[config.mk]
export PLATFORM = asap7
export DESIGN_NAME = ctrl_pipe_hazard
export DESIGN_NICKNAME = d
export VERILOG_FILES = /design/src/rtl/ctrl_pipe_hazard.sv
export SDC_FILE = /design/constraint.sdc
export NUM_CORES = 1
export LEC_CHECK = 0
export BUFFER_PORTS_ARGS = -buffer_cell BUFx2_ASAP7_75t_R
export CELL_PAD_IN_SITES_DETAIL_PLACEMENT = 1
export CELL_PAD_IN_SITES_GLOBAL_PLACEMENT = 1
export CORE_ASPECT_RATIO = 1.2
export CORE_UTILIZATION = 43
export CORNER = BC
export CTS_CLUSTER_SIZE = 20
export DETAILED_ROUTE_END_ITERATION = 16
export PLACE_DENSITY = 0.77
export SYNTH_ARGS = -nofsm -noshare
export SYNTH_HDL_FRONTEND = slang
export SYNTH_SLANG_ARGS = --single-unit
[constraint.sdc]
# times in ps, capacitances in fF
create_clock -name clk_i -period 190 [get_ports clk_i]
set_input_delay 38 -clock clk_i [delete_from_list [all_inputs] [get_ports clk_i]]
set_output_delay 38 -clock clk_i [all_outputs]
set_load 1 [all_outputs]
[src/rtl/ctrl_pipe_hazard.sv]
// Control-side pipeline for the 5-stage RV64 subset core: carries decoder control bits
// through ID/EX, EX/MEM and MEM/WB, and produces load-use stall, branch flush and EX forwarding selects.
module ctrl_pipe_hazard (
    input  logic       clk_i,
    input  logic       rst_i,
    input  logic       ALUSrc_i,
    input  logic       MemWr_i,
    input  logic       Branch_i,
    input  logic       MemtoReg_i,
    input  logic       RegWr_i,
    input  logic [1:0] ALUOp_i,
    input  logic [4:0] id_rs1_i,
    input  logic [4:0] id_rs2_i,
    input  logic [4:0] id_rd_i,
    input  logic       ex_zero_i,
    output logic       ex_ALUSrc_o,
    output logic [1:0] ex_ALUOp_o,
    output logic       mem_MemWr_o,
    output logic       wb_MemtoReg_o,
    output logic       wb_RegWr_o,
    output logic [4:0] wb_rd_o,
    output logic       stall_o,
    output logic       flush_o,
    output logic [1:0] fwd_a_o,
    output logic [1:0] fwd_b_o
);

    logic       idex_alusrc_r;
    logic       idex_memwr_r;
    logic       idex_branch_r;
    logic       idex_memtoreg_r;
    logic       idex_regwr_r;
    logic [1:0] idex_aluop_r;
    logic [4:0] idex_rs1_r;
    logic [4:0] idex_rs2_r;
    logic [4:0] idex_rd_r;

    logic       exmem_memwr_r;
    logic       exmem_memtoreg_r;
    logic       exmem_regwr_r;
    logic [4:0] exmem_rd_r;

    logic       memwb_memtoreg_r;
    logic       memwb_regwr_r;
    logic [4:0] memwb_rd_r;

    logic       rs2_used_s;
    logic       ld_hz_s;
    logic       br_tk_s;
    logic       bubble_s;

    // Newer producer (EX/MEM) wins over the older one (MEM/WB); x0 never forwards.
    function automatic logic [1:0] fwd_sel(
        input logic [4:0] rs,
        input logic       em_wr,
        input logic [4:0] em_rd,
        input logic       mw_wr,
        input logic [4:0] mw_rd
    );
        if (em_wr && (em_rd != 5'd0) && (em_rd == rs)) begin
            return 2'b10;
        end else if (mw_wr && (mw_rd != 5'd0) && (mw_rd == rs)) begin
            return 2'b01;
        end else begin
            return 2'b00;
        end
    endfunction

    // Load-use and taken-branch detection from the ID/EX entry and the ID fields
    always_comb begin
        rs2_used_s = ~ALUSrc_i | MemWr_i;
        ld_hz_s    = idex_memtoreg_r & idex_regwr_r & (idex_rd_r != 5'd0) &
                     ((idex_rd_r == id_rs1_i) | (rs2_used_s & (idex_rd_r == id_rs2_i)));
        br_tk_s    = idex_branch_r & ex_zero_i;
        bubble_s   = ld_hz_s | br_tk_s;
    end

    // Flush outranks stall: the stalled ID instruction is on the wrong path anyway.
    assign flush_o = br_tk_s;
    assign stall_o = ld_hz_s & ~br_tk_s;
    assign fwd_a_o = fwd_sel(idex_rs1_r, exmem_regwr_r, exmem_rd_r, memwb_regwr_r, memwb_rd_r);
    assign fwd_b_o = fwd_sel(idex_rs2_r, exmem_regwr_r, exmem_rd_r, memwb_regwr_r, memwb_rd_r);

    assign ex_ALUSrc_o   = idex_alusrc_r;
    assign ex_ALUOp_o    = idex_aluop_r;
    assign mem_MemWr_o   = exmem_memwr_r;
    assign wb_MemtoReg_o = memwb_memtoreg_r;
    assign wb_RegWr_o    = memwb_regwr_r;
    assign wb_rd_o       = memwb_rd_r;

    // Stage registers: ID/EX takes a bubble on hazard or flush, later stages always advance
    always_ff @(posedge clk_i) begin
        if (rst_i) begin
            idex_alusrc_r    <= 1'b0;
            idex_memwr_r     <= 1'b0;
            idex_branch_r    <= 1'b0;
            idex_memtoreg_r  <= 1'b0;
            idex_regwr_r     <= 1'b0;
            idex_aluop_r     <= 2'b00;
            idex_rs1_r       <= 5'd0;
            idex_rs2_r       <= 5'd0;
            idex_rd_r        <= 5'd0;
            exmem_memwr_r    <= 1'b0;
            exmem_memtoreg_r <= 1'b0;
            exmem_regwr_r    <= 1'b0;
            exmem_rd_r       <= 5'd0;
            memwb_memtoreg_r <= 1'b0;
            memwb_regwr_r    <= 1'b0;
            memwb_rd_r       <= 5'd0;
        end else begin
            if (bubble_s) begin
                idex_alusrc_r   <= 1'b0;
                idex_memwr_r    <= 1'b0;
                idex_branch_r   <= 1'b0;
                idex_memtoreg_r <= 1'b0;
                idex_regwr_r    <= 1'b0;
                idex_aluop_r    <= 2'b00;
                idex_rs1_r      <= 5'd0;
                idex_rs2_r      <= 5'd0;
                idex_rd_r       <= 5'd0;
            end else begin
                idex_alusrc_r   <= ALUSrc_i;
                idex_memwr_r    <= MemWr_i;
                idex_branch_r   <= Branch_i;
                idex_memtoreg_r <= MemtoReg_i;
                idex_regwr_r    <= RegWr_i;
                idex_aluop_r    <= ALUOp_i;
                idex_rs1_r      <= id_rs1_i;
                idex_rs2_r      <= id_rs2_i;
                idex_rd_r       <= id_rd_i;
            end
            exmem_memwr_r    <= idex_memwr_r;
            exmem_memtoreg_r <= idex_memtoreg_r;
            exmem_regwr_r    <= idex_regwr_r;
            exmem_rd_r       <= idex_rd_r;
            memwb_memtoreg_r <= exmem_memtoreg_r;
            memwb_regwr_r    <= exmem_regwr_r;
            memwb_rd_r       <= exmem_rd_r;
        end
    end

endmodule

# --- Word-level counts from Yosys, hierarchy flattened ---
# Cells that the tools add are included.
word_totals:
  output_inout_bits: 17
  regBits: 37
  wordCells: 47
classes:
  eq_ne: 6
  mux: 4
  reduce_logical: 10
  bitwise_logic: 11
ops:
  columns: ["operator", "count"]
  rows:
  - ["== test 5 bit", 6]
  - ["nonzero test 5 bit", 3]
  - ["bitwise AND 1 bit", 6]
  - ["logical AND 1 bit", 6]
  - ["two-way mux 2 bit", 2]
  - ["bitwise OR 1 bit", 3]
  - ["two-way mux 1 bit", 2]
  - ["inverter 1 bit", 2]
  - ["OR reduction 2 bit", 1]

# --- Logic depth before layout (Yosys ltp) ---
# Gate-level depths: netlist (run 1).
logic_depth:
  word_depth: 7
  ltp_mapped: 5
  ltp_nobuf: 4

# --- Least setup slack after synthesis (run 1) ---
# OpenSTA, ideal clock, no wires.
synth_path:
  kind: "reg-to-output"
  startpoint: "register idex_rd_r[2]"
  endpoint: "output stall_o"
  setup_slack_ps: 2.9
  stages_incl_launch_ff: 6
  t_arrival_ps: 149.1
  path_cell_list: "DFFHQNx1 AO22x1 OR4x1 OA22x2 BUFx6f NOR3x1"
synth_between:
  elab_chain_cells: 5
synth_lines:
  columns: ["element", "line_no", "text"]
  rows:
  - ["start: declaration", "36", "logic [4:0] idex_rd_r;"]
  - ["start signal: assignment", "130", "idex_rd_r <= id_rd_i;"]
  - ["== test 5 bit", "73", "((idex_rd_r == id_rs1_i) | (rs2_used_s & (idex_rd_r == id_rs2_i)));"]
  - ["bitwise AND 1 bit", "73", null]
  - ["bitwise OR 1 bit", "73", null]
  - ["bitwise AND 1 bit *", "72", "ld_hz_s = idex_memtoreg_r & idex_regwr_r & (idex_rd_r != 5'd0) &"]
  - ["bitwise AND 1 bit *", "80", "assign stall_o = ld_hz_s & ~br_tk_s;"]
  - ["end: declaration", "22", "output logic stall_o,"]
# Mark *: on every way between the ends. The rest lies on a longest branch, timed or not.

# --- Final worst setup path (run 1) ---
layout_path:
  startpoint: "register idex_rd_r[0]"
  endpoint: "output stall_o"
# Same word-level chain as after synthesis.

==> impl_metrics.ini, run 1 <==
[power]
total_leakage_power_uw = 0.02123
ir_drop_mv = 5.803
pwr_density_cell_mw_per_mm2 = 20590

[worst_setup_path]
critPathMaxFanout = 3
slowest_stage = DFFHQNx2_ASAP7_75t_R
crit_path_cell_trace = XNOR2x2 -> OR4x1 -> OA22x2 -> NOR3x1 -> BUFx3
wp_buf_inv = 1
crit-reg2reg-capture = idex_rs1_r[1]
worst_r2r_startpoint = idex_rd_r[2]
worstSetupEndpointType = primary output
cp_top_family = flip-flops
worst-setup-path-type = flip-flop to primary output
setup.reg_to_reg.worst_slack_ps = 9
cp_data_arrival_time_ps = 190
cp_slowest_stage_delay_ps = 50
critPathLaunchType = flip-flop
worst-r2r-cell-count = 5
worstPathRequired_ps = 152
crit_cells = 5
crit_path_start = idex_rd_r[0]
crit_end = stall_o

[timing]
worst-slew-pin-transition_ps = 49.93
period_share = 1.201
setup_tns_ps = -154.1
report.final.slew_viol_count = 0
hold_ws_ps = 16.83
fin_skew_ps = 2.993
setup_slack_ps = -38.23
timing.max_slew.rel_slack = 0.8440
setup_repair_after_global_routing_missed_its_margin = true
minimum_clock_period_ps = 228.2
max_freq_mhz = 4381
finalSetupViolCount = 5
timing.final.hold_violations = 0

[finish]
antennaDiodeCount = 0
finish.net_count = 261
drive_gt1_frac = 0.5401
fillCellCount = 400
area_delta_synth_final_pct = 29.16
final_util = 0.5745
area_taken_by_flip_flops_and_latches_sq_um = 10.82
multi_input_comb_area_sq_um = 12.58

[synth]
synth-main-ff-cell = DFFHQNx1_ASAP7_75t_R
post-synth-top-area-cell = DFFHQNx1_ASAP7_75t_R
ys_seq_area_frac = 0.4333
ys_types = 22
biggest_area_contributors_in_the_synthesized_netlist = DFFHQNx1_ASAP7_75t_R (43%), XNOR2x2_ASAP7_75t_R (12%), OA21x2_ASAP7_75t_R (9.0%), AND3x1_ASAP7_75t_R (8.1%), NOR2x1_ASAP7_75t_R (5.6%)
synthesis.instances = 173
synthesis.area_per_instance_sq_um = 0.1439
synth.net_count = 198
synth_commonest_cells = DFFHQNx1_ASAP7_75t_R (37), AND3x1_ASAP7_75t_R (23), OA21x2_ASAP7_75t_R (22), XNOR2x2_ASAP7_75t_R (18), NOR2x1_ASAP7_75t_R (16)
yosysWarningCount = 1
synthMostInstantiatedCell = DFFHQNx1_ASAP7_75t_R
ys_seq_elements = 37
yosys.area.top_type_share = 0.4333
async_reset_ff_frac = 0
synth.cell_area_sq_um = 24.90

[route]
routed_via_density = 5.542
drt_drc_violations_left = 0
drt_iter0_markers = 23
drt-pass1-iter-count = 3
vias = 1646
totalWireLength_um = 495
route.antenna.remaining_nets = 0
route.detailed.wl_per_inst_um = 1.667

[floorplan]
dieArea_sq_um = 92.48
rows = 30
die_y_um = 10.34
start_util = 0.4448
coreArea_sq_um = 55.99
die_extent_in_x_um = 8.947
io-pin-count = 42

[placement]
gp_congestion = 0.5287
post-dp-hpwl_um = 376.4
pre_cts_slack_ps = 4.202
buffers_on_ports = 41

[grt]
grt_start_max_net_pins = 23
grt_pass1_wl_um = 813
first_global_vias = 1770
global_route.overflow_total = 0
grt_util_all_layers = 0.07003

[clock_tree]
tritoncts = built
clock_tree.root_cell = BUFx2_ASAP7_75t_R
clk-insertion-delay-late_ps = 39
clk_pin_slew_ps = 26
htree_num_levels = 2
clkSinkCount = 37
hold_buffers = 0
clock_path_buffers = 2
number_of_cts_inserted_buffers = 5

[run]
max-cap-violations = 0

[status]
run_status = finished, violations left
failing_checks = setup timing

[worst_hold_path]
hold_class = input pin to flip-flop
layer usage:
layer	vias to the layer above	global-route usage	wire, um
M1	703	-	-
M4	19	0.03513	42
M2	857	0.1204	171
M5	0	0.02397	16
M3	67	0.1581	265
M7	-	0	0
M6	0	0	0
timing repair:
| item | CTS | global route |
|---|---|---|
| setup endpoints to repair | 5 | 5 |
| hold endpoints to repair | 0 | 0 |
| setup buffers | 11 | 1 |
| resized for setup | 6 | 1 |
| pin swaps | 13 | 3 |
| gates cloned | 0 | 0 |
cells by family after synthesis:
| logic type | Yosys count | share of synthesized area |
|---|---|---|
| simple gates | 57 | 0.2143 |
| compound gates | 28 | 0.1235 |
| buf+inv | 25 | 0.06148 |
| flops | 37 | 0.4333 |
| xor+xnor | 26 | 0.1674 |
flip-flops by register name, summed over array words and instances (netlist names):
signal	cells
idex_memtoreg_r	1
idex_memwr_r	1
ex_ALUOp_o	2
exmem_rd_r	5
wb_RegWr_o	1
exmem_regwr_r	1
idex_rs2_r	5
idex_rd_r	5
mem_MemWr_o	1
wb_rd_o	5
exmem_memtoreg_r	1
idex_rs1_r	5
idex_regwr_r	1
wb_MemtoReg_o	1
ex_ALUSrc_o	1
idex_branch_r	1
worst min-delay path by stage:
stage	cells past startpoint	startpoint	slack [ps]	end
2_1_floorplan	1	exmem_memtoreg_r	33	wb_MemtoReg_o
3_3_place_gp	1	idex_memwr_r	33	mem_MemWr_o
3_5_place_dp	1	idex_memwr_r	33	mem_MemWr_o
4_1_cts	3	id_rd_i[2]	16	idex_rd_r[2]
5_1_grt	3	id_rd_i[1]	13	idex_rd_r[1]
6_report	3	id_rd_i[2]	17	idex_rd_r[2]
power breakdown:
group	switching (uW)	total, uW	leakage (uW)	internal (uW)
combinational	45.6	121	0.0144	75.5
clock	103	224	0.000810	121
sequential	11.7	317	0.00606	305
per-stage QoR:
step	power [uW]	instance area, sq um	instances
2_1_floorplan	412.9	24.90	173
3_3_place_gp	438.8	29.96	277
3_5_place_dp	441.1	29.96	277
4_1_cts	664.5	32.06	296
5_1_grt	680.1	32.16	297
6_report	662.2	32.16	297
worst min-delay path, stage by stage:
cell and delay, ps:
BUFx2_ASAP7_75t_R 10, AND3x1_ASAP7_75t_R 10, OA21x2_ASAP7_75t_R 11
placed cells by master (no fill, tap or decap):
cell type | netlist | layout
BUFx2_ASAP7_75t_R | 8 | 41
NOR2x1_ASAP7_75t_R | 16 | 16
AND2x2_ASAP7_75t_R | 3 | 3
AND4x1_ASAP7_75t_R | 2 | 2
XOR2x2_ASAP7_75t_R | 8 | 8
DFFHQNx2_ASAP7_75t_R | 0 | 2
BUFx24_ASAP7_75t_R | 0 | 1
AND5x1_ASAP7_75t_R | 3 | 3
OA21x2_ASAP7_75t_R | 22 | 22
AOI21x1_ASAP7_75t_R | 1 | 1
AND3x1_ASAP7_75t_R | 23 | 23
XNOR2x2_ASAP7_75t_R | 18 | 18
OR5x1_ASAP7_75t_R | 2 | 2
OAI22x1_ASAP7_75t_R | 2 | 2
DFFHQNx1_ASAP7_75t_R | 37 | 35
BUFx6f_ASAP7_75t_R | 2 | 2
OR4x1_ASAP7_75t_R | 2 | 2
OA22x2_ASAP7_75t_R | 1 | 1
OR3x1_ASAP7_75t_R | 2 | 2
NAND2x1_ASAP7_75t_R | 2 | 2
AO221x1_ASAP7_75t_R | 1 | 1
BUFx3_ASAP7_75t_R | 0 | 28
NOR3x1_ASAP7_75t_R | 2 | 2
INVx3_ASAP7_75t_R | 0 | 1
BUFx4f_ASAP7_75t_R | 0 | 1
AO22x1_ASAP7_75t_R | 1 | 1
INVx1_ASAP7_75t_R | 15 | 15
area by class of cell:
cell class,count,share of cell area
Clock inverter,1,0.002267
Multi-Input combinational cell,111,0.3912
Clock buffer,7,0.02856
Sequential cell,37,0.3364
Timing Repair Buffer,66,0.1668
Tap cell,60,0.05440
Inverter,15,0.02040
No activity file was read; power rests on OpenSTA's default activity.
==> run 2, diff against run 1 <==
- BUFFER_PORTS_ARGS: -buffer_cell BUFx2_ASAP7_75t_R -> -buffer_cell BUFx4_ASAP7_75t_R
==> impl_metrics.ini, run 2 (synthesis gave the netlist of run 1 again) <==
[status]
run_status = finished, violations left
failing_checks = setup timing

[timing]
minimum_clock_period_ps = 228.2
timing.final.hold_violations = 0
hold_ws_ps = 23.31
finalSetupViolCount = 5
fin_skew_ps = 2.544
timing.max_slew.rel_slack = 0.8381
setup_slack_ps = -38.15
setup_repair_after_global_routing_missed_its_margin = true
max_freq_mhz = 4383
worst-slew-pin-transition_ps = 51.82
report.final.slew_viol_count = 0
period_share = 1.201

[grt]
grt_start_max_net_pins = 23
grt_util_all_layers = 0.07261
grt_pass1_wl_um = 840
global_route.overflow_total = 0
first_global_vias = 1794

[floorplan]
die_y_um = 10.34
coreArea_sq_um = 55.99
rows = 30
start_util = 0.4448
dieArea_sq_um = 92.48
die_extent_in_x_um = 8.947
io-pin-count = 42

[route]
routed_via_density = 5.706
drt_drc_violations_left = 0
drt_iter0_markers = 37
wl_m2_um = 166
drt-pass1-iter-count = 4
totalWireLength_um = 512
route.detailed.wl_per_inst_um = 1.712
highest-signal-layer = M5
route.m3.wl_um = 279
vias = 1706
route.antenna.remaining_nets = 0
dr_wl_m4_um = 44

[clock_tree]
htree_num_levels = 2
clock_path_buffers = 2
clock_tree.root_cell = BUFx2_ASAP7_75t_R
number_of_cts_inserted_buffers = 5
hold_buffers = 0
clkSinkCount = 37
tritoncts = built
clk_pin_slew_ps = 24
clk-insertion-delay-late_ps = 38

[finish]
area_delta_synth_final_pct = 34.13
antennaDiodeCount = 0
drive_gt1_frac = 0.5397
finish.net_count = 263
final_util = 0.5966
most-common-layout-cells = DFFHQNx1_ASAP7_75t_R (36), BUFx4_ASAP7_75t_R (36), BUFx3_ASAP7_75t_R (26)
cell_area_after_layout_sq_um = 33.40

[power]
p_sw_frac = 0.2344
netSwitchingPower_uw = 154.1
report.power.total_uw = 657.4
power.share.clock = 0.320
total_leakage_power_uw = 0.02256
power.share.combinational = 0.199
seq_power_share = 0.481
ir_drop_mv = 3.999
pwr_density_cell_mw_per_mm2 = 19680
intPower_uw = 503.3

[placement]
gp_congestion = 0.5259
pre_cts_slack_ps = -0.4213
post-dp-hpwl_um = 394.6
buffers_on_ports = 41
placed_area_sq_um = 31.42

[worst_hold_path]
hold_class = input pin to flip-flop

[worst_setup_path]
critPathMaxFanout = 4
worst-setup-path-type = flip-flop to primary output
critPathLaunchType = flip-flop
setup.reg_to_reg.worst_slack_ps = 12
crit_path_start = wb_rd_o[2]
worstPathRequired_ps = 152
worst-r2r-cell-count = 5
crit_end = fwd_b_o[0]
cp_data_arrival_time_ps = 190
crit-reg2reg-capture = idex_rs1_r[3]
worst_r2r_startpoint = idex_rd_r[3]
worstSetupEndpointType = primary output

[run]
max-cap-violations = 0
-- run 2: cell count changes in the layout (fill, tap and decap cells not counted), moves of 2 or more --
cell                previous run  this run
BUFx4_ASAP7_75t_R              0        36
BUFx2_ASAP7_75t_R             41         6
BUFx4f_ASAP7_75t_R             1         4
BUFx12_ASAP7_75t_R             0         2
BUFx3_ASAP7_75t_R             28        26
-- run 2: repair_timing --
action	CTS	global route
pin swaps	14	1
setup endpoints to repair	5	5
resized for setup	7	0
setup buffers	9	2
endpoints found under the hold margin	0	0
-- run 2: worst min path at each step --
stage / startpoint / to / slack, ps / cells past startpoint
after floorplan: exmem_memtoreg_r / wb_MemtoReg_o / 33 / 1
after global placement: idex_memwr_r / mem_MemWr_o / 33 / 1
after detailed placement: idex_memwr_r / mem_MemWr_o / 33 / 1
after CTS: id_rd_i[4] / idex_rd_r[4] / 23 / 3
after global routing: RegWr_i / idex_regwr_r / 21 / 3
final: id_rd_i[4] / idex_rd_r[4] / 23 / 3
-- run 2: cell type report --
| cell class | instances | area, sq um |
|---|---|---|
| clock buffers | 8 | 0.9040 |
| fillers | 412 | 22.58 |
| inverters | 15 | 0.6561 |
| multi-input cells | 111 | 12.58 |
| flip-flops and latches | 37 | 10.80 |
| well taps | 60 | 1.750 |
| repair buffers | 68 | 6.707 |
-- run 2: power by group through the flow --
| stage | Sequential (uW) | Combinational [uW] | Clock [uW] |
|---|---|---|---|
| after global placement | 328 | 121 | 0 |
| after CTS | 317 | 130 | 211 |
| after floorplan | 328 | 84.5 | 0 |
| after global routing | 318 | 135 | 221 |
| final | 317 | 131 | 210 |
| after detailed placement | 329 | 123 | 0 |
-- run 2: worst max-delay path, cell delays in order, from the launching register on --
cell	delay [ps]
DFFHQNx1_ASAP7_75t_R	49
XOR2x2_ASAP7_75t_R	23
OR5x1_ASAP7_75t_R	33
OR3x1_ASAP7_75t_R	22
AOI21x1_ASAP7_75t_R	11
BUFx4f_ASAP7_75t_R	13
-- run 2: per-stage QoR --
| step | setup TNS [ps] | std cells |
|---|---|---|
| floorplan | 0 | 173 |
| finish | -153.8 | 299 |
| global placement | -0.3298 | 280 |
| global route | -187.9 | 299 |
| detailed placement | -0.5841 | 280 |
| CTS | -157.7 | 297 |
-- run 2: per-layer routing --
metal | GRT usage | up-vias
M1 | - | 707
M2 | 0.1271 | 899
M3 | 0.1588 | 78
M4 | 0.03604 | 22
M5 | 0.02985 | 0
M6 | 0 | 0
M7 | 0 | -
==> run 3, diff against run 2 <==
- SKIP_LAST_GASP: not set -> 1
==> impl_metrics.ini, run 3 (synthesis gave the netlist of run 1 again) <==
[status]
run_status = finished, violations left
failing_checks = setup timing

[grt]
global_route.overflow_total = 0
grt_start_max_net_pins = 23
grt_util_all_layers = 0.07261
first_global_vias = 1793
grt_pass1_wl_um = 840

[power]
netSwitchingPower_uw = 154.1
intPower_uw = 503.3
seq_power_share = 0.481
power.share.combinational = 0.199
power.share.clock = 0.320
total_leakage_power_uw = 0.02256
pwr_density_cell_mw_per_mm2 = 19680
ir_drop_mv = 3.999
p_sw_frac = 0.2344

[floorplan]
coreArea_sq_um = 55.99
io-pin-count = 42
start_util = 0.4448
die_y_um = 10.34
rows = 30
die_extent_in_x_um = 8.947
dieArea_sq_um = 92.48

[route]
drt-pass1-iter-count = 4
drt_drc_violations_left = 0
route.detailed.wl_per_inst_um = 1.712
vias = 1706
route.antenna.remaining_nets = 0
drt_iter0_markers = 37
totalWireLength_um = 512
routed_via_density = 5.706

[timing]
fin_skew_ps = 2.544
timing.max_slew.rel_slack = 0.8381
finalSetupViolCount = 5
setup_repair_after_global_routing_missed_its_margin = true
setup_slack_ps = -38.15
period_share = 1.201
minimum_clock_period_ps = 228.2
worst-slew-pin-transition_ps = 51.82
max_freq_mhz = 4383
report.final.slew_viol_count = 0
timing.final.hold_violations = 0

[finish]
final_util = 0.5966
most-common-layout-cells = DFFHQNx1_ASAP7_75t_R (36), BUFx4_ASAP7_75t_R (36), BUFx3_ASAP7_75t_R (26)
fillCellCount = 412
area_delta_synth_final_pct = 34.13
layout.cells.non_filler = 299
finish.net_count = 263
drive_gt1_frac = 0.5397
antennaDiodeCount = 0

[worst_setup_path]
worstPathRequired_ps = 152
worst-r2r-cell-count = 5
critPathMaxFanout = 4
worstSetupEndpointType = primary output
cp_data_arrival_time_ps = 190
critPathLaunchType = flip-flop
worst-setup-path-type = flip-flop to primary output

[clock_tree]
clock_tree.root_cell = BUFx2_ASAP7_75t_R
clk_pin_slew_ps = 24
htree_num_levels = 2
tritoncts = built
clk-insertion-delay-late_ps = 38
number_of_cts_inserted_buffers = 5
clkSinkCount = 37
clock_path_buffers = 2
hold_buffers = 0

[placement]
buffers_on_ports = 41
gp_congestion = 0.5259
post-dp-hpwl_um = 394.6
dp.cells = 280

[worst_hold_path]
hold_class = input pin to flip-flop
hold_depth = 3

[run]
max-cap-violations = 0
run 3: cell counts in the layout (fill, tap and decap cells not counted):
Identical to the previous run, type by type.
run 3: repair_timing:
item	4_1_cts	5_1_grt
pin swaps	14	1
setup endpoints to repair	5	5
setup buffers	9	2
gates resized for setup	7	0
run 3: cell type report:
class	instances	area [sq um]	area share
multi-input combinational	111	12.58	0.3767
tap	60	1.750	0.05238
clock buffer	8	0.9040	0.02706
sequential	37	10.80	0.3234
timing repair buffer	68	6.707	0.2008
inverter	15	0.6561	0.01964
run 3: critical path: stages (launching register included):
cell                  delay [ps]
DFFHQNx1_ASAP7_75t_R          49
XOR2x2_ASAP7_75t_R            23
OR5x1_ASAP7_75t_R             33
OR3x1_ASAP7_75t_R             22
AOI21x1_ASAP7_75t_R           11
BUFx4f_ASAP7_75t_R            13
run 3: path summary, 6_finish.rpt:
path                                  startpoint             to  slack [ps]
worst max-delay path                  wb_rd_o[2]     fwd_b_o[0]         -38
worst min-delay path                  id_rd_i[4]   idex_rd_r[4]          23
worst max register to register      idex_rd_r[3]  idex_rs1_r[3]          12
worst min register to register  exmem_memtoreg_r  wb_MemtoReg_o          32
run 3: metrics by stage:
stage	hold slack, ps	worst slack [ps]	power, uW	instance area [sq um]	TNS [ps]
6_report	23.31	-38.15	657.4	33.40	-153.8
5_1_grt	20.89	-45.03	674.4	33.40	-187.9
4_1_cts	22.99	-38.32	657.7	33.23	-157.7
3_5_place_dp	33.47	-0.4213	452.3	31.42	-0.5841
3_3_place_gp	32.86	-0.3298	449.8	31.42	-0.3298
2_1_floorplan	32.71	2.930	412.9	24.90	0
run 3: layer usage:
metal	vias up	GRT usage	wire, um
M6	0	0	0
M7	-	0	0
M2	899	0.1271	166
M4	22	0.03604	44
M5	0	0.02985	21
M3	78	0.1588	279
M1	707	-	-
run 3: power by group through the flow:
stage                     combinational, uW  sequential [uW]  clock (uW)
after floorplan                        84.5              328           0
after global placement                  121              328           0
after detailed placement                123              329           0
after CTS                               130              317         211
after global routing                    135              318         221
final                                   131              317         210
